File: src/rtl/clk_divider_prog.sv
// Multi-channel programmable clock divider: each channel emits a 50%-duty clock
// and a one-cycle tick, with glitch-free run-time reload of its half-period.
module clk_divider_prog #(
  parameter int CHANNELS    = 4,
  parameter int DIV_WIDTH   = 26,
  parameter int DEFAULT_DIV = 25_000_000,
  parameter int CH_W        = (CHANNELS > 1) ? $clog2(CHANNELS) : 1
) (
  input  logic                 i_clk_FPGA,
  input  logic                 i_reset_n,
  input  logic [CHANNELS-1:0]  i_enable,
  input  logic                 i_sync,
  input  logic                 i_load,
  input  logic [CH_W-1:0]      i_load_ch,
  input  logic [DIV_WIDTH-1:0] i_load_div,
  output logic [CHANNELS-1:0]  o_pending,
  output logic [CHANNELS-1:0]  o_clk,
  output logic [CHANNELS-1:0]  o_tick
);

  localparam logic [DIV_WIDTH-1:0] DEF_L = DIV_WIDTH'(DEFAULT_DIV);
  localparam logic [DIV_WIDTH-1:0] ONE   = DIV_WIDTH'(1);

  logic load_ok;
  assign load_ok = i_load && ({1'b0, i_load_ch} < (CH_W+1)'(CHANNELS));

  genvar gi;
  generate
    for (gi = 0; gi < CHANNELS; gi++) begin : g_ch
      logic [DIV_WIDTH-1:0] cnt_q, cnt_d;
      logic [DIV_WIDTH-1:0] lim_q, lim_d;
      logic [DIV_WIDTH-1:0] shadow_q, shadow_d;
      logic                 pend_q, pend_d;
      logic                 clk_q, clk_d;
      logic                 tick_q, tick_d;
      logic                 hit, run, tc, apply;

      always_comb begin
        hit      = load_ok && (i_load_ch == CH_W'(gi));
        run      = i_enable[gi] && (lim_q != '0);
        tc       = run && (cnt_q == lim_q - ONE);
        // A pending value only lands on a half-period boundary or while idle.
        apply    = pend_q && (tc || !i_enable[gi] || (lim_q == '0));
        cnt_d    = cnt_q;
        lim_d    = lim_q;
        shadow_d = shadow_q;
        pend_d   = pend_q;
        clk_d    = clk_q;
        tick_d   = 1'b0;
        if (i_sync) begin
          cnt_d = '0;
          clk_d = 1'b0;
          if (pend_q) lim_d = shadow_q;
          pend_d = 1'b0;
        end else begin
          tick_d = tc;
          if (tc) begin
            cnt_d = '0;
            clk_d = ~clk_q;
          end else if (run) begin
            cnt_d = cnt_q + ONE;
          end
          if (apply) begin
            lim_d  = shadow_q;
            cnt_d  = '0;
            pend_d = 1'b0;
          end
        end
        // Capture after apply so a same-cycle load stays pending for the next boundary.
        if (hit) begin
          shadow_d = i_load_div;
          pend_d   = 1'b1;
        end
      end

      always_ff @(posedge i_clk_FPGA) begin
        if (!i_reset_n) begin
          cnt_q    <= '0;
          lim_q    <= DEF_L;
          shadow_q <= DEF_L;
          pend_q   <= 1'b0;
          clk_q    <= 1'b0;
          tick_q   <= 1'b0;
        end else begin
          cnt_q    <= cnt_d;
          lim_q    <= lim_d;
          shadow_q <= shadow_d;
          pend_q   <= pend_d;
          clk_q    <= clk_d;
          tick_q   <= tick_d;
        end
      end

      assign o_pending[gi] = pend_q;
      assign o_clk[gi]     = clk_q;
      assign o_tick[gi]    = tick_q;
    end
  endgenerate

endmodule

File: config.mk
export PLATFORM = ihp-sg13g2
export DESIGN_NAME = clk_divider_prog
export DESIGN_NICKNAME = d
export VERILOG_FILES = /design/src/rtl/clk_divider_prog.sv
export SDC_FILE = /design/constraint.sdc
export NUM_CORES = 1
export LEC_CHECK = 0
export BUFFER_PORTS_ARGS = -buffer_cell sg13g2_buf_2
export CELL_PAD_IN_SITES_DETAIL_PLACEMENT = 1
export CELL_PAD_IN_SITES_GLOBAL_PLACEMENT = 1
export CORE_ASPECT_RATIO = 1.5
export CORE_MARGIN = 20
export CORE_UTILIZATION = 50
export CTS_CLUSTER_SIZE = 5
export DETAILED_ROUTE_END_ITERATION = 12
export PLACE_DENSITY = 0.86
export SYNTH_ARGS = -nofsm -noshare
export SYNTH_HDL_FRONTEND = slang
export SYNTH_SLANG_ARGS = --single-unit
File: constraint.sdc
create_clock -name i_clk_FPGA -period 2.73 [get_ports i_clk_FPGA]
set_input_delay 0.546 -clock i_clk_FPGA [delete_from_list [all_inputs] [get_ports i_clk_FPGA]]
set_output_delay 0.546 -clock i_clk_FPGA [all_outputs]
set_load 0.03 [all_outputs]
==> reports/qor.yml, run 1 <==
detailed_routing:
  drt-wirelength-per-cell_um: 30.4
  vias_per_cell: 6.41
  drt_first_pass_iters: 5
  final_antenna_net_count: 0
  drc: 0
  drt_wl_total_um: 83500
  routed-via-count: 17600
  dr.first_iter.drc_count: 1175
timing:
  fin_worst_skew_ns: 0.0119
  fin_crit_sh_pct: 92.0
  worst_pin_slew_ns: 0.523
  hold_violations: 0
  slew_violations: 0
  max_freq_ghz: 0.398
  drv_fanout: 1
  rsz0062_at_grt: "no"
  max_slew_margin_pct: 79.1
  setup_violations: 0
  min_period_ns: 2.51
  tns_ns: 0
  holdWs_ns: 0.295
  fin_ws_ns: 0.220
cells_and_area:
  n_antenna_cell: 0
  drive_gt1_share_pct: 7.13
  synthToLayoutAreaGrowth_pct: 13.0
  final_util_pct: 57.3
  fillCellCount: 4960
  nets: 2770
  fin_cells: 2748
  design_area_um2: 42800
  multiInputGateArea_um2: 18100
  most-common-layout-cells: "dfrbpq_1, tiehi, nand2_1, nor2_1, buf_1"
  regArea_um2: 15900
synth:
  yosysWarnings: 1
  syn-cell-area_um2: 37800
  synth_flop_cell: "dfrbpq_1"
  synth_area_per_cell_um2: 15.5
  synth-seq-cells: 324
  yosysSeqAreaShare_pct: 41.9
  yosysUniqueCellTypes: 41
  syn_inst: 2440
floorplan:
  die_h_um: 377
  well_tap_count: 0
  die_w_um: 265
  ios: 48
  start_util_pct: 50.7
  die-area_um2: 99700
  core_area_um2: 74600
  rows: 88
critical_path:
  end_kind: "flop"
  cp_data_required_time_ns: 2.92
  path_cells: "nor4_2 > nand4_1 > buf_1 > or4_1 > a21oi_1 > or3_1 > nand4_1 > o21ai_1 > buf_1 > nor2_1"
  path_delay_family: "simple AND/OR/NAND/NOR gates"
  startpoint_type: "flop"
  path_buf_inv: 2
  r2r_slack_ns: 0.22
  crit_end: "g_ch[3].cnt_q[11]$_SDFFE_PP0P_"
  max_stage_delay_ns: 0.40
  r2r-start: "g_ch[3].lim_q[2]$_SDFFE_PN0P_"
  cp_max_fo: 8
  cp.depth: 10
  crit_arrival_ns: 2.70
  crit_type: "flop to flop"
  worstRegToRegCells: 10
  r2r_end: "g_ch[3].cnt_q[11]$_SDFFE_PP0P_"
  crit_start: "g_ch[3].lim_q[2]$_SDFFE_PN0P_"
  slowest_stage: "o21ai_1"
cts:
  clock-root-buffer: "buf_16"
  cts_buffers: 82
  cts_hold_buffers: 0
  clock_latency_ns: 0.33
  htreeDepth: 4
  cts_buffer_depth: 3
  tritoncts: "built"
  clk_pin_slew_ns: 0.02
  clock-sinks: 324
global_route:
  grt_first_pass_wirelength_um: 130000
  grt_max_degree: 17
  overflow: 0
  antenna_found_initial: 0
  track_usage_pct: 11.0
  grt_pass1_vias: 17700
placement:
  dpl-instance-area_um2: 38300
  io_buffers: 47
  place_inst: 2650
  place_congestion: 0.487
  place_ws_ns: 0.267
  hpwlAfterDp_um: 60400
power:
  p_per_area_nw_per_um2: 325
  p_leak_nw: 1940
  ir_drop_v: 0.0214
  total_power_mw: 13.9
hold_path:
  hold_class: "flop to flop"
outcome:
  violations: "max-fanout violations"
  status: "finished, violations left"
run:
  cap_violations: 0
[cell usage after synthesis (all sizes together) (73+ instances only)]
| master | number | area, um^2 |
|---|---|---|
| nand3 | 121 | 1100 |
| buf | 329 | 3560 |
| nand2b | 103 | 940 |
| mux2 | 109 | 1990 |
| and2 | 104 | 943 |
| xnor2 | 98 | 1420 |
| dfrbpq | 324 | 15900 |
| nor2 | 185 | 1350 |
| nand2 | 288 | 2090 |
| a21oi | 116 | 1060 |
| nor3 | 93 | 902 |
| xor2 | 84 | 1220 |
| nand4 | 73 | 795 |
[flip-flops by register name, summed over array words and instances (netlist names)]
| register | flops |
|---|---|
| g_ch.cnt_q | 104 |
| g_ch.shadow_q | 104 |
| g_ch.pend_q | 4 |
| g_ch.tick_q | 4 |
| g_ch.lim_q | 104 |
| g_ch.clk_q | 4 |
[worst reg2reg max path: cells and delay by family, from the launching register on]
family	cells	stage delay, ns
AOI/OAI and AO/OA	2	0.52
buffers and inverters	2	0.40
and+or+nand+nor	6	1.21
DFF	1	0.25
[power by group]
part | total (mW) | switching (mW) | internal (mW)
Combinational | 0.408 | 0.286 | 0.122
Clock | 7.09 | 1.96 | 5.14
Sequential | 6.39 | 0.0372 | 6.35
Total | 13.9 | 2.28 | 11.6
[worst min-delay path by stage]
stage | startpoint | endpoint | cells past startpoint
finish | g_ch[3].shadow_q[9]$_SDFFE_PN0P_ | g_ch[3].shadow_q[9]$_SDFFE_PN0P_ | 2
global route | g_ch[3].shadow_q[9]$_SDFFE_PN0P_ | g_ch[3].shadow_q[9]$_SDFFE_PN0P_ | 2
CTS | g_ch[1].shadow_q[2]$_SDFFE_PN0P_ | g_ch[1].shadow_q[2]$_SDFFE_PN0P_ | 2
detailed placement | g_ch[2].shadow_q[2]$_SDFFE_PN0P_ | g_ch[2].shadow_q[2]$_SDFFE_PN0P_ | 2
global placement | g_ch[0].shadow_q[7]$_SDFFE_PN0P_ | g_ch[0].shadow_q[7]$_SDFFE_PN0P_ | 2
floorplan | g_ch[1].shadow_q[25]$_SDFFE_PN0P_ | g_ch[1].shadow_q[25]$_SDFFE_PN0P_ | 2
[layer usage]
metal	wire length [um]	track usage, %	vias up
Metal5	54	0	-
Metal3	29500	13.7	614
Metal1	-	-	8662
Metal4	4930	0.854	4
Metal2	49000	31.2	8327
[cell families after synthesis]
family / count (synthesis) / synth area share [%]
and+or+nand+nor: 1255 / 30.7
DFF: 324 / 41.9
AOI/OAI and AO/OA: 190 / 4.93
xor gates and xnor gates: 182 / 6.98
other: 1 / 0.0192
buffers and inverters: 379 / 10.1
muxes: 109 / 5.25
[layout make-up]
| cell class | count | share of cell area (%) |
|---|---|---|
| Multi-Input combinational cell | 1736 | 42.4 |
| Clock buffer | 97 | 10.3 |
| Sequential cell | 324 | 37.1 |
| Clock inverter | 1 | 0.0127 |
| Inverter | 50 | 0.641 |
| Timing Repair Buffer | 216 | 4.02 |
| Tie cell | 324 | 5.50 |
[timing repair]
item,4_1_cts,5_1_grt
endpoints found under the setup margin,0,24
setup buffers,0,0
resized for setup,0,2
endpoints found under the hold margin,0,0
No activity file was read; power rests on OpenSTA's default activity.
==> run 2, diff against run 1 <==
Settings changed: ABC_AREA from default to 1, PLACE_DENSITY 0.86 to 0.88.
==> run 2 against run 1 <==
The run ends with max-fanout violations, negative setup slack unresolved. Design area rose by 0.93%. Wire length rose by 27%. Total power rose by 5.2%. Combinational power rose by 99%. Synthesized cell count fell by 2.0%. Non-clock buffer count rose by 128. Clock power rose by 3%.
==> reports/qor.yml, run 2 <==
timing:
  fin_crit_sh_pct: 106  # +14 points
  rsz0062_at_grt: "yes"
  slew_violations: 0  # unchanged
  worst_pin_slew_ns: 0.430  # -0.0933 ns
  fin_ws_ns: -0.166  # -0.386 ns
  max_freq_ghz: 0.345  # -13%
  max_slew_margin_pct: 82.8  # +3.7 points
  hold_violations: 0  # unchanged
  drv_fanout: 1  # unchanged
  min_period_ns: 2.90  # +0.386 ns
  setup_violations: 93  # +93
  fin_worst_skew_ns: 0.0180  # +0.00610 ns
outcome:
  status: "finished, violations left"
  violations: "max-fanout violations, negative setup slack"
power:
  total_power_mw: 14.6  # +5.2%
  p_per_area_nw_per_um2: 339  # +4.2%
  ir_drop_v: 0.00678  # -68%
  p_leak_nw: 1460  # -25%
global_route:
  grt_use_metal2_pct: 35.4  # +4.2 points
  top_usage_layer: "Metal2"
  overflow: 0  # unchanged
  grt_first_pass_wirelength_um: 131000  # +1.1%
  track_usage_pct: 12.2  # +1.2 points
  use_metal3_pct: 14.2  # +0.55 points
  grt_max_degree: 17  # unchanged
  use_metal4_pct: 1.66  # +0.81 points
  antenna_found_initial: 0  # unchanged
  grt_pass1_vias: 17800  # +0.59%
placement:
  io_buffers: 47  # unchanged
  place_inst: 2719  # +2.6%
  place_ws_ns: -0.106  # -0.373 ns
  hpwlAfterDp_um: 54300  # -10%
  place_congestion: 0.487  # about the same
cts:
  cts_buffers: 82  # unchanged
  cts_buffer_depth: 3  # unchanged
  tritoncts: "built"
  clock-root-buffer: "buf_16"
  cts_hold_buffers: 0  # unchanged
  clock-sinks: 324  # unchanged
  htreeDepth: 4  # unchanged
  clock_latency_ns: 0.33  # about the same
  clk_pin_slew_ns: 0.02  # about the same
cells_and_area:
  fin_cells: 2956  # +7.6%
  layout_commonest_cell: "tiehi"
  fillCellCount: 4497  # -9.3%
  n_antenna_cell: 0  # unchanged
  most-common-layout-cells: "tiehi, dfrbpq_1, nand2_1, inv_1, nand3_1"
  nets: 2978  # +7.5%
  final_util_pct: 63.8  # +6.4 points
  drive_gt1_share_pct: 15.9  # +8.8 points
  top_regs: "g_ch.cnt_q (104), g_ch.lim_q (104), g_ch.shadow_q (104)"
  synthToLayoutAreaGrowth_pct: 26.1
synth:
  yosysTopAreaCell: "dfrbpq_1"
  synth_top_area_share_pct: 46.4  # +4.4 points
  yosysUniqueCellTypes: 33  # -20%
  yosysSeqAreaShare_pct: 46.4  # +4.4 points
  synth-seq-cells: 324  # unchanged
  synth_most_common_cell: "nand2_1"
  synth_common_cells: "nand2_1, dfrbpq_1, inv_1"
  syn_inst: 2390  # -2.0%
  synth_area_per_cell_um2: 14.3  # -7.6%
  yosys-top-cells-area: "dfrbpq_1, nand2_1, xnor2_1, nand3_1, nor2_1"
  yosysWarnings: 1  # unchanged
  synth_flop_cell: "dfrbpq_1"
  syn-cell-area_um2: 34200  # -9.5%
critical_path:
  path_buf_inv: 6  # +4
  cp.depth: 25  # +15
  startpoint_type: "flop"
  critPathMostFrequentCell: "nand2_2"
  cp_max_fo: 8  # unchanged
  max_stage_delay_ns: 0.19  # -0.21 ns
  crit_arrival_ns: 3.08  # +0.38 ns
  worstRegToRegCells: 25  # +15
  end_kind: "flop"
  cp_data_required_time_ns: 2.91  # about the same
  slowest_stage: "dfrbpq_2"
  crit_type: "flop to flop"
  path_delay_family: "simple AND/OR/NAND/NOR gates"
detailed_routing:
  wl_metal4_um: 13800  # +180%
  wl_metal2_um: 57800  # +18%
  final_antenna_net_count: 0  # unchanged
  drc: 0  # unchanged
  drt_wl_total_um: 106000  # +27%
  drt_first_pass_iters: 5  # unchanged
  drt-wirelength-per-cell_um: 35.9  # +18%
  routed-via-count: 20100  # +14%
  vias_per_cell: 6.79  # +6.0%
  wl_metal3_um: 34500  # +17%
  dr.first_iter.drc_count: 2127  # +81%
floorplan:
  die_h_um: 360  # -4.4%
  die_w_um: 254  # -4.1%
  rows: 84  # -4.5%
  ios: 48  # unchanged
  core_area_um2: 67700  # -9.2%
  start_util_pct: 50.6  # -0.16 points
  well_tap_count: 0  # unchanged
  die-area_um2: 91400  # -8.3%
hold_path:
  hold_class: "flop to flop"
  hold_depth: 1  # -1
run:
  cap_violations: 0  # unchanged
## run 2: cell types whose count changed after synthesis, sizes merged, moves of 37 or more
cell,previous run,this run
inv,50,273
buf,329,199
mux2,109,0
nand3,121,230
nand2,288,396
and2,104,9
o21ai,41,131
nand2b,103,23
nor2,185,246
xor2,84,24
xnor2,98,150
nand4,73,23
nor4,64,23
a21oi,116,153
## run 2: what timing repair did
item                                    4_1_cts  5_1_grt
endpoints found under the setup margin      175      217
setup buffers                                37      111
resized for setup                            12      250
pin swaps                                    23       82
## run 2: power by group
part / switching [mW] / internal, mW
combinational: 0.530 / 0.280
sequential: 0.0804 / 6.43
clock: 2.15 / 5.14
## run 2: metal layers
metal,part of all wire (%),vias to the layer above
Metal2,54,9881
Metal1,-,8653
Metal4,13,12
Metal5,0.057,-
Metal3,33,1531
## run 2: area by class of cell
class	count	area, um^2	share of cell area, %
flip-flops and latches	324	15900	36.8
multi-input cells	1593	15400	35.7
clock buffers	97	4400	10.2
repair buffers	344	3610	8.37
tie cells	324	2350	5.45
inverters	273	1520	3.51
clock inverters	1	5.44	0.0126
## run 2: through the flow
step                      setup TNS, ns  hold slack, ns  area (um^2)
final                             -7.33           0.284        43200
after global routing             -42.15           0.302        43200
after CTS                             0           0.289        41000
after detailed placement          -2.20           0.283        36200
after global placement                0           0.279        36200
after floorplan                       0           0.262        36600
## run 2: path summary, 6_finish.rpt
| kind | endpoint | startpoint | slack, ns |
|---|---|---|---|
| worst max-delay path | g_ch[0].lim_q[20]$_SDFFE_PN1P_ | g_ch[0].lim_q[1]$_SDFFE_PN0P_ | -0.17 |
| worst min-delay path | g_ch[3].clk_q$_SDFFE_PP0P_ | g_ch[3].clk_q$_SDFFE_PP0P_ | 0.28 |
| worst max register to register | g_ch[0].lim_q[20]$_SDFFE_PN1P_ | g_ch[0].lim_q[1]$_SDFFE_PN0P_ | -0.17 |
| worst min register to register | g_ch[3].clk_q$_SDFFE_PP0P_ | g_ch[3].clk_q$_SDFFE_PP0P_ | 0.28 |
## run 2: cell families after synthesis
group                  Yosys count  synth area share (%)
AO/OA/AOI/OAI                  287                  7.63
XOR/XNOR                       174                  7.38
buffers and inverters          472                  10.3
flip-flops                     324                  46.4
other                            1                0.0212
AND/OR/NAND/NOR               1132                  28.3
